## src/rtl/apb_reg_slave.sv

```systemverilog
// apb_reg_slave: APB3 completer exposing a bank of 32-bit registers.
// The last register is a read-only count of committed writes. Every transfer
// is held in PREADY-low wait states for a fixed number of access cycles, and
// illegal accesses (misaligned, out of range, or writes to the counter) are
// flagged with PSLVERR. All APB response outputs come straight from flops.
module apb_reg_slave #(
  parameter logic [31:0] BASE_ADDR   = 32'hA000,
  parameter int          NUM_REGS    = 16,
  parameter int          WAIT_CYCLES = 1
) (
  input  logic                     clk,
  input  logic                     rst_n,
  input  logic [31:0]              paddr,
  input  logic                     psel,
  input  logic                     penable,
  input  logic                     pwrite,
  input  logic [31:0]              pwdata,
  output logic [31:0]              prdata,
  output logic                     pready,
  output logic                     pslverr,
  output logic [NUM_REGS*32-1:0]   reg_out,
  output logic [NUM_REGS-1:0]      wr_pulse
);

  localparam int                IDX_W  = $clog2(NUM_REGS);
  localparam logic [31:0]       SPAN   = 32'(NUM_REGS * 4);
  localparam logic [IDX_W-1:0]  CNT_IDX = IDX_W'(NUM_REGS - 1);
  localparam logic [3:0]        WAIT_C = 4'(WAIT_CYCLES);

  typedef enum logic {IDLE, ACCESS} state_t;

  state_t            state;
  logic [3:0]        cnt;
  logic [31:0]       regs [NUM_REGS];

  logic [IDX_W-1:0]  lat_idx;
  logic              lat_write;
  logic              lat_legal;
  logic [31:0]       lat_wdata;

  logic [31:0]       off;
  logic [IDX_W-1:0]  idx_now;
  logic              legal_now;
  logic [31:0]       setup_rdata;
  logic [31:0]       access_rdata;

  // Decode the live bus address; only consumed at the SETUP edge.
  always_comb begin
    off         = paddr - BASE_ADDR;
    idx_now     = off[IDX_W+1:2];
    legal_now   = (paddr[1:0] == 2'b00) && (off < SPAN) &&
                  !(pwrite && (idx_now == CNT_IDX));
    setup_rdata = (!pwrite && legal_now) ? regs[idx_now] : 32'd0;
  end

  // Read data for the latched transfer, loaded when pready rises after waits.
  always_comb begin
    access_rdata = (!lat_write && lat_legal) ? regs[lat_idx] : 32'd0;
  end

  // Transfer FSM: latches the request at SETUP, counts wait states, commits writes.
  always_ff @(posedge clk or negedge rst_n) begin
    if (!rst_n) begin
      state     <= IDLE;
      cnt       <= 4'd0;
      lat_idx   <= '0;
      lat_write <= 1'b0;
      lat_legal <= 1'b0;
      lat_wdata <= 32'd0;
      pready    <= 1'b0;
      pslverr   <= 1'b0;
      prdata    <= 32'd0;
      wr_pulse  <= '0;
      for (int i = 0; i < NUM_REGS; i++) begin
        regs[i] <= 32'd0;
      end
    end else begin
      wr_pulse <= '0;
      case (state)
        IDLE: begin
          if (psel && !penable) begin
            state     <= ACCESS;
            cnt       <= 4'd0;
            lat_idx   <= idx_now;
            lat_write <= pwrite;
            lat_legal <= legal_now;
            lat_wdata <= pwdata;
            if (WAIT_C == 4'd0) begin
              pready  <= 1'b1;
              pslverr <= !legal_now;
              prdata  <= setup_rdata;
            end
          end
        end
        ACCESS: begin
          if (!psel) begin
            state   <= IDLE;
            pready  <= 1'b0;
            pslverr <= 1'b0;
            prdata  <= 32'd0;
          end else if (penable) begin
            if (!pready) begin
              cnt <= cnt + 4'd1;
              if ((cnt + 4'd1) == WAIT_C) begin
                pready  <= 1'b1;
                pslverr <= !lat_legal;
                prdata  <= access_rdata;
              end
            end else begin
              state   <= IDLE;
              pready  <= 1'b0;
              pslverr <= 1'b0;
              prdata  <= 32'd0;
              if (lat_write && lat_legal) begin
                regs[lat_idx]       <= lat_wdata;
                regs[NUM_REGS-1]    <= regs[NUM_REGS-1] + 32'd1;
                wr_pulse[lat_idx]   <= 1'b1;
              end
            end
          end
        end
        default: state <= IDLE;
      endcase
    end
  end

  // Flatten the register bank for downstream consumers.
  for (genvar g = 0; g < NUM_REGS; g++) begin : g_reg_out
    assign reg_out[32*g +: 32] = regs[g];
  end

endmodule
```

## config.mk

```make
export PLATFORM = asap7
export DESIGN_NAME = apb_reg_slave
export DESIGN_NICKNAME = d
export VERILOG_FILES = /design/src/rtl/apb_reg_slave.sv
export SDC_FILE = /design/constraint.sdc
export NUM_CORES = 1
export LEC_CHECK = 0
export BUFFER_PORTS_ARGS = -buffer_cell BUFx2_ASAP7_75t_R
export CORE_AREA = 1 1 24 35.6
export CORNER = WC
export CTS_BUF_LIST = BUFx8_ASAP7_75t_R
export CTS_CLUSTER_SIZE = 12
export DETAILED_ROUTE_END_ITERATION = 12
export DIE_AREA = 0 0 25 36.6
export PLACE_DENSITY = 0.88
export SYNTH_ARGS = -nofsm -noshare
export SYNTH_HDL_FRONTEND = slang
export SYNTH_SLANG_ARGS = --single-unit
export TNS_END_PERCENT = 10
```

## constraint.sdc

```tcl
# times in ps, capacitances in fF
create_clock -name clk -period 560 [get_ports clk]
set_clock_uncertainty 5 [all_clocks]
set_input_delay 140 -clock clk [delete_from_list [all_inputs] [get_ports clk]]
set_output_delay 140 -clock clk [all_outputs]
set_load 2 [all_outputs]
```

==> impl_metrics.ini, run 1 <==
[finish]
area_growth_pct = 19.7
nFillCells = 3921
final_nets = 4592
stdcell_area_sq_um = 552
finish.utilization_pct = 70.2
final-seq-area_sq_um = 229
multi_input_area_sq_um = 186
drive_gt1_share_pct = 37.6
layout_common_cells = BUFx2, NAND2x1, DFFASRHQNx1, TIEHIx1, INVx1
diodes = 0
final_common_cell = BUFx2
layoutNonFillerInstCount = 4829

[setup_path]
worstSetupStartpointType = flop
endpoint_kind = flop
arrival_ps = 623
cp_data_required_time_ps = 650
critPathKind = reg2reg
cp_cell_sequence = OR4x1, OR5x2, OR3x1, OR5x1, XNOR2x2
slowest_delay_ps = 120
reg2regPathDepth = 5
slowest_stage = DFFASRHQNx1
cp_max_fo = 5

[placement]
place_hpwl_mm = 9.65
numPortBuffers = 630
placed_area_sq_um = 535
dp_cells = 4705
place_congestion = 0.615
place_ws_ps = 21.0

[floorplan]
die-area_sq_um = 915
die_h_um = 36.6
start_util_pct = 58.6
ioPinCount = 631
rows = 127
die_w_um = 25
coreArea_sq_um = 787

[synth]
synthXorXnorAreaFrac_pct = 0.992
avgSynthCellArea_sq_um = 0.138
synth-simple-area-share_pct = 18.1
netlist_area_sq_um = 461
netlist_instances = 3343
synth_comb_area_leader = compound AO/OA/AOI/OAI gates
synth-seq-cells = 605
ys_types = 29
synth_fa_ha_area_share_pct = 0
ys.warnings.count = 1
synth-compound-area-share_pct = 21.3
yosysSeqAreaShare_pct = 49.7

[route]
drc = 0
num_vias = 36600
wl_per_cell_um = 2.65
viasPerCell = 7.58
wirelength_mm = 12.8
ant_nets = 0
drt_iter0_drc = 987
dr.pass1.iters = 6

[sta]
timing.final.crit_share_pct = 95.1
worst_slew_pin_slew_ps = 266
finalHoldViolCount = 0
fin_setup_tns_ps = 0
setup_viol_count_final = 0
period_needed_ps = 532
hold-worst-slack_ps = 18.5
drv_slew = 0
slew_headroom_pct = 17.0
rsz0062_at_grt = false
layout_setup_ws_ps = 27.7
fmax_mhz = 1880

[clocking]
cts-resized-gates = 0
cts_inserted_buffers = 70
cts_buffer_depth = 3
clkLatencyLatePin_ps = 132
cts_root_buffer = BUFx8
cts.sinks = 605
postCtsSetupBuffers = 0
cts_tree = done
hold_buffers = 0
cts_htree_levels = 3
clk_pin_slew_ps = 24

[run_status]
status = completed

[global_route]
overflow = 0
grt_pass1_wl_mm = 18.8
m3_usage_pct = 32.9
busiest_layer = M2
gr-usage-m2_pct = 38.3
grt_usage_pct = 16.5
grt_pass1_vias = 32300
grt_max_degree = 77
use_m4_pct = 5.88

[min_path]
hold_class = in2async

[run]
cap_violations = 0

[power]
p_total_mw = 1.90
power.leakage_nw = 6440
irDropWorstVdd_mv = 1.53
p_per_area_nw_per_um2 = 3440
## final timing paths
| kind | start | end | slack, ps |
|---|---|---|---|
| min in group clk | pwdata[18] | lat_wdata[18]$_DFFE_PN0P_ | 32 |
| min reg2reg | reg_out[357]$_DFFE_PN0P_ | reg_out[357]$_DFFE_PN0P_ | 98 |
| min | rst_n | lat_wdata[8]$_DFFE_PN0P_ | 18 |
| max | reg_out[491]$_DFFE_PN0P_ | reg_out[511]$_DFFE_PN0P_ | 28 |
| max in group asynchronous | rst_n | reg_out[316]$_DFFE_PN0P_ | 297 |
| max reg2reg | reg_out[491]$_DFFE_PN0P_ | reg_out[511]$_DFFE_PN0P_ | 28 |
## kinds of logic (layout without fill, tap and decap cells)
logic type / Yosys count / count (layout)
xor gates and xnor gates: 28 / 28
other: 1 / 605
and+or+nand+nor: 932 / 932
DFF: 605 / 605
AOI/OAI and AO/OA: 923 / 923
buffers and inverters: 854 / 1482
## final cells by class
cell class / count / share of cell area, %
Timing Repair Buffer: 782 / 11.0
Clock inverter: 38 / 0.343
Multi-Input combinational cell: 1883 / 33.7
Clock buffer: 86 / 2.72
Inverter: 576 / 4.57
Tap cell: 254 / 1.34
Sequential cell: 605 / 41.5
Tie cell: 605 / 4.79
## power breakdown
group	leakage [nW]	internal, mW	switching [mW]
Combinational	4900	0.164	0.284
Clock	303	0.417	0.355
Sequential	1230	0.648	0.0243
Total	6440	1.23	0.664
## synthesized netlist by cell type
library cell  instances  share of area, %
NAND2x1             677                13
NOR2x2                2             0.063
BUFx6f                2             0.063
OR2x4                 4              0.10
OA211x2             224               5.7
AND5x1                6              0.15
DFFASRHQNx1         605                50
AO32x1                1             0.025
AO221x1              32               1.0
NOR2x1               45              0.85
AND3x1                9              0.17
OR4x2                 4              0.10
AOI21x1              66               1.7
OR5x2                 3             0.085
OR4x1                56               1.2
OA21x2              485                11
XNOR2x2              22              0.76
AO21x1              107               2.0
OR2x2                 3             0.057
XNOR2x1               6              0.23
AND2x2               93               1.8
AO22x1                2             0.057
OR5x1                 7              0.18
TIEHIx1               1            0.0095
OAI21x1               6              0.15
OR3x1                15              0.28
BUFx2               276               4.4
AND4x1                8              0.18
INVx1               576               5.5
## routing by layer
layer	wire (um)	vias up	part of all wire [%]
M7	18	-	0.14
M6	14	2	0.11
M5	534	8	4.2
M4	2440	529	19
M3	6110	3944	48
M2	3650	19700	29
M1	-	12400	-
## flip-flops by register name, indices dropped and copies added (netlist names)
name / count
reg_out: 512
lat_wdata: 32
prdata: 32
wr_pulse: 16
cnt: 4
lat_idx: 4
lat_legal: 1
lat_write: 1
pready: 1
pslverr: 1
state: 1
## critical path: cells and delay by family (launching register included)
| kind | cells | cell delay (ps) |
|---|---|---|
| xor+xnor | 1 | 47 |
| flops | 1 | 120 |
| simple gates | 4 | 323 |
No activity file was read; power rests on OpenSTA's default activity.
==> inputs of run 2 (changes only) <==
- ABC_AREA: unset -> 1
- CORE_AREA: 1 1 24 35.6 -> 1 1 24.1 35.8
- DIE_AREA: 0 0 25 36.6 -> 0 0 25.1 36.8
- MAX_ROUTING_LAYER: unset -> M5
==> run 2 against run 1 <==
Non-clock buffer count is 54 lower. Critical endpoint is now reg_out[507]$_DFFE_PN0P_. Via count down 4.1%. Core utilization is 1.5 points lower. Highest routed layer is now M5. Largest power group unchanged. Critical path type unchanged.
==> impl_metrics.ini, run 2 <==
[finish]
largest_register_ffs = 512
nFillCells = 4017
drive_gt1_share_pct = 27.4
final_common_cell = BUFx2
diodes = 0
finish.utilization_pct = 68.6
final_nets = 4479
layoutNonFillerInstCount = 4709
layout_common_cells = BUFx2, INVx1, DFFASRHQNx1, TIEHIx1, NOR2x1
area_growth_pct = 17.1

[synth]
synth_top_flop_cell = DFFASRHQNx1
yosysMostFrequentCell = DFFASRHQNx1
ys.warnings.count = 1
synthXorXnorAreaFrac_pct = 0.961
avgSynthCellArea_sq_um = 0.144
ys_types = 34
synth-compound-area-share_pct = 23.1
synth-seq-cells = 605
synth_fa_ha_area_share_pct = 0
yosys-top-cells-area = DFFASRHQNx1, NOR2x1, AO22x1
synth_top_area_cell = DFFASRHQNx1
netlist_area_sq_um = 467
async_flop_share_pct = 100
netlist_instances = 3250
synth-simple-area-share_pct = 15.1
synth.top_cell.area_share_pct = 49.1
netlist_top_cells_count = DFFASRHQNx1, NOR2x1, INVx1, AO21x2, AO22x1
yosysSeqAreaShare_pct = 49.1
synth_comb_area_leader = compound AO/OA/AOI/OAI gates

[clocking]
clk_pin_slew_ps = 24
cts-resized-gates = 0
postCtsSetupBuffers = 0
cts_inserted_buffers = 70
cts_htree_levels = 3
hold_buffers = 0
cts.sinks = 605
cts_root_buffer = BUFx8
cts_tree = done
cts_buffer_depth = 3
clkLatencyLatePin_ps = 134

[sta]
slew_headroom_pct = 23.4
fmax_mhz = 1870
timing.final.crit_share_pct = 95.6
period_needed_ps = 535
drv_slew = 0
worst_slew_pin_slew_ps = 245
fin_setup_tns_ps = 0
finalHoldViolCount = 0
rsz0062_at_grt = false
setup_viol_count_final = 0
layout_setup_ws_ps = 24.7

[setup_path]
r2r-end = reg_out[507]$_DFFE_PN0P_
reg2regPathDepth = 8
worstSetupStartpointType = flop
cp_data_required_time_ps = 654
critPathKind = reg2reg
endpoint_kind = flop
arrival_ps = 629
r2r-start = state$_DFF_PN0_
cp_max_fo = 13
reg2reg_slack_ps = 25

[floorplan]
start_util_pct = 58.6
die-area_sq_um = 924
ioPinCount = 631
die_h_um = 36.8
coreArea_sq_um = 797
die_w_um = 25.1
rows = 128

[global_route]
grt_pass1_vias = 30700
overflow = 0
grt_max_degree = 77
grt_usage_pct = 22.1
grt_pass1_wl_mm = 19.0

[route]
ant_nets = 0
routedLengthm2_mm = 3.49
viasPerCell = 7.46
drt_iter0_drc = 778
num_vias = 35100
wirelength_mm = 13.2
dr.pass1.iters = 4
wl_per_cell_um = 2.81
wl_m4_mm = 2.09
drc = 0
wl_m3_mm = 7.02

[run]
cap_violations = 0

[placement]
dp_cells = 4594
numPortBuffers = 630
place_ws_ps = -4.92
place_congestion = 0.718
place_hpwl_mm = 10.0

[power]
irDropWorstVdd_mv = 1.53
power.leakage_nw = 6360
p_per_area_nw_per_um2 = 3180

[min_path]
hold_class = in2async

[run_status]
status = completed
==> run 2: final cells by class <==
class	instances	area, sq um	share of cell area, %
sequential	605	229	41.9
multi-input combinational	1788	183	33.4
timing repair buffer	728	56.0	10.2
inverter	612	28.2	5.16
tie	605	26.5	4.84
clock buffer	87	15.2	2.78
tap	256	7.46	1.36
clock inverter	28	1.60	0.293
==> run 2: report_power, final <==
group / leakage, nW / switching, mW / total, mW / internal [mW]
Sequential: 1120 / 0.0146 / 0.607 / 0.591
Clock: 306 / 0.355 / 0.776 / 0.421
Combinational: 4940 / 0.292 / 0.359 / 0.0613
Total: 6360 / 0.662 / 1.74 / 1.07
==> run 2: cells by family after synthesis <==
| group | Yosys count |
|---|---|
| compound gates | 985 |
| xor+xnor | 28 |
| buf+inv | 856 |
| flops | 605 |
| other cells | 1 |
| simple gates | 775 |
==> run 2: worst max-delay path, stage by stage (launching register included) <==
cell and delay (ps):
DFFASRHQNx1 112, INVx2 35, NAND3x2 23, NOR2x2 53, BUFx2 82, NAND2x1 46, NOR3x1 56, NAND3x1 27
XOR2x2 54
==> run 2: how the worst max path moves through the flow <==
stage	startpoint	cells past startpoint	slack (ps)	end
floorplan	penable	7	117	reg_out[203]$_DFFE_PN0P_
global placement	psel	8	6	reg_out[507]$_DFFE_PN0P_
detailed placement	psel	8	-5	reg_out[507]$_DFFE_PN0P_
CTS	state$_DFF_PN0_	8	32	reg_out[507]$_DFFE_PN0P_
global route	state$_DFF_PN0_	8	9	reg_out[492]$_DFFE_PN0P_
finish	state$_DFF_PN0_	8	25	reg_out[507]$_DFFE_PN0P_
==> run 2: per-layer routing <==
metal  track usage [%]  part of all wire, %
M2                34.3                   26
M3                37.9                   53
M4                5.35                   16
M5                4.94                  4.8
M6                   -                    0
M7                   -                    0
==> run 2: through the flow <==
stage	total power [mW]	instance area, sq um	hold slack [ps]
final	1.74	547	12.2
after global routing	1.78	547	3.09
after CTS	1.73	547	5.96
after detailed placement	0.971	530	84.5
after global placement	0.969	530	83.2
after floorplan	0.891	494	74.0
==> inputs of run 3 (changes only) <==
- CELL_PAD_IN_SITES_DETAIL_PLACEMENT: unset -> 1
- CELL_PAD_IN_SITES_GLOBAL_PLACEMENT: unset -> 2
- CORE_AREA: 1 1 24.1 35.8 -> 1 1 31 46.1
- DIE_AREA: 0 0 25.1 36.8 -> 0 0 32 47.1
- PLACE_DENSITY: 0.88 -> 0.83
- clock period: 560 -> 440 ps (I/O delays scaled with it)
==> run 3 against run 2 <==
The run now ends with setup timing unresolved. Clock-buffer cell count grew 9. Clock power grew 38%. Critical path depth is the same. First-iteration DRC count down 8.0%. Sequential power up 26%. Maximum frequency up 11%. Register-to-register slack got worse by 69 ps. Worst setup slack got worse by 69 ps. Total power up 37%. Wire length is 26% higher.
==> impl_metrics.ini, run 3 (same netlist as run 2, synthesis figures left out) <==
[run_status]
status = finished, violations left
violations = setup timing

[run]
cap_violations = 0

[setup_path]
arrival_ps = 580
cp_max_fo = 14
worstSetupStartpointType = flop
r2r-end = reg_out[132]$_DFFE_PN0P_
reg2reg_slack_ps = -44
cp_cell_sequence = AND2x2, BUFx6f, INVx1, BUFx6f, NOR2x2, INVx8, BUFx4, AO21x2
slowest_stage = DFFASRHQNx1
slowest_delay_ps = 118
setup.worst_path.start = lat_idx[0]$_DFFE_PN0P_
crit_path_end = reg_out[132]$_DFFE_PN0P_
cp_data_required_time_ps = 536
critPathKind = reg2reg
endpoint_kind = flop
r2r-start = lat_idx[0]$_DFFE_PN0P_
reg2regPathDepth = 8
cp_common_cell = BUFx6f

[global_route]
grt_max_degree = 60
grt_pass1_wl_mm = 22.7
grt_usage_pct = 16.8
overflow = 0
grt_pass1_vias = 32200

[route]
drc = 0
wirelength_mm = 16.7
wl_m3_mm = 8.80
wl_per_cell_um = 3.25
drt_iter0_drc = 716
dr.pass1.iters = 4
wl_m4_mm = 1.81
ant_nets = 0
viasPerCell = 7.12
routedLengthm2_mm = 5.60
num_vias = 36600

[power]
irDropWorstVdd_mv = 2.27
p_per_area_nw_per_um2 = 4050
power_frac_seq_pct = 32.1
p_clk_share_pct = 44.7
swShare_pct = 37.9
switchingPower_mw = 0.903
power.leakage_nw = 7450
power.internal_mw = 1.48
p_total_mw = 2.39
combPwrFrac_pct = 23.2

[clocking]
cts_buffer_depth = 3
cts_inserted_buffers = 76
cts_htree_levels = 3
cts.sinks = 605
clkLatencyLatePin_ps = 134
cts_root_buffer = BUFx8
cts_tree = done
clk_pin_slew_ps = 25

[finish]
area_growth_pct = 26.0
layout_common_cells = BUFx2, DFFASRHQNx1, TIEHIx1
stdcell_area_sq_um = 589
finish.utilization_pct = 43.8
layoutNonFillerInstCount = 5141
largest_register_ffs = 512
diodes = 0
nFillCells = 8745
final-seq-area_sq_um = 229
drive_gt1_share_pct = 32.9
multi_input_area_sq_um = 184
final_nets = 4742
final_common_cell = BUFx2

[sta]
drv_slew = 0
period_needed_ps = 484
setup_viol_count_final = 493
slew_headroom_pct = 29.0
timing.final.crit_share_pct = 110
rsz0062_at_grt = true
layout_setup_ws_ps = -43.8
fmax_mhz = 2070
worst_slew_pin_slew_ps = 227
finalHoldViolCount = 0

[placement]
place_hpwl_mm = 13.0
place_congestion = 0.651
dp_cells = 4932
numPortBuffers = 630
place_ws_ps = -62.0
placed_area_sq_um = 554

[floorplan]
die-area_sq_um = 1510
rows = 166
ioPinCount = 631
die_w_um = 32
start_util_pct = 34.8
die_h_um = 47.1
coreArea_sq_um = 1340

[min_path]
hold_class = in2reg
[run 3: power groups by stage]
stage | Combinational (mW) | Sequential [mW] | Clock, mW
finish | 0.553 | 0.767 | 1.07
global route | 0.575 | 0.768 | 1.12
CTS | 0.544 | 0.767 | 1.07
detailed placement | 0.534 | 0.785 | 0
global placement | 0.533 | 0.784 | 0
floorplan | 0.351 | 0.782 | 0
[run 3: worst max-delay path: cells and delay by family (launching register included)]
| kind | cells | cell delay, ps |
|---|---|---|
| buffers and inverters | 5 | 182 |
| AO/OA/AOI/OAI | 1 | 35 |
| flip-flops | 1 | 118 |
| AND/OR/NAND/NOR | 2 | 98 |
[run 3: metrics by stage]
stage / hold WS (ps) / TNS (ps)
global route: 2.97 / -16814
global placement: 80.0 / -22484
CTS: 2.01 / -12556
floorplan: 74.0 / 0
finish: 18.5 / -10807
detailed placement: 80.5 / -24245
[run 3: layout make-up]
type | count | share of cell area (%)
timing repair buffer | 981 | 15.1
inverter | 612 | 4.90
multi-input combinational | 1788 | 31.3
timing repair inverter | 4 | 0.0595
tie | 605 | 4.50
tap | 416 | 2.06
clock inverter | 34 | 0.290
sequential | 605 | 39.0
clock buffer | 96 | 2.85
[run 3: per-layer routing]
metal | share of wire [%] | global-route usage, % | vias up
M3 | 53 | 28.9 | 2422
M6 | 0 | - | 0
M1 | - | - | 12500
M7 | 0 | - | -
M2 | 34 | 26.6 | 21300
M4 | 11 | 4.32 | 409
M5 | 2.9 | 2.63 | 0
[run 3: worst min path at each step]
stage,endpoint,cells after the start,start
CTS,lat_legal$_DFFE_PN0P_,3,paddr[26]
global route,lat_legal$_DFFE_PN0P_,4,paddr[31]
floorplan,pslverr$_DFFE_PN0P_,1,pslverr$_DFFE_PN0P_
detailed placement,pslverr$_DFFE_PN0P_,1,pslverr$_DFFE_PN0P_
finish,lat_legal$_DFFE_PN0P_,4,paddr[31]
global placement,pslverr$_DFFE_PN0P_,1,pslverr$_DFFE_PN0P_
[run 3: timing repair]
| action | in CTS | in global routing |
|---|---|---|
| endpoints found under the setup margin | 569 | 585 |
| resized for setup | 100 | 134 |
| pin swaps | 11 | 29 |
| hold endpoints to repair | 51 | 1 |
| hold buffers | 39 | 1 |
| gates cloned | 3 | 8 |
| setup buffers | 12 | 17 |
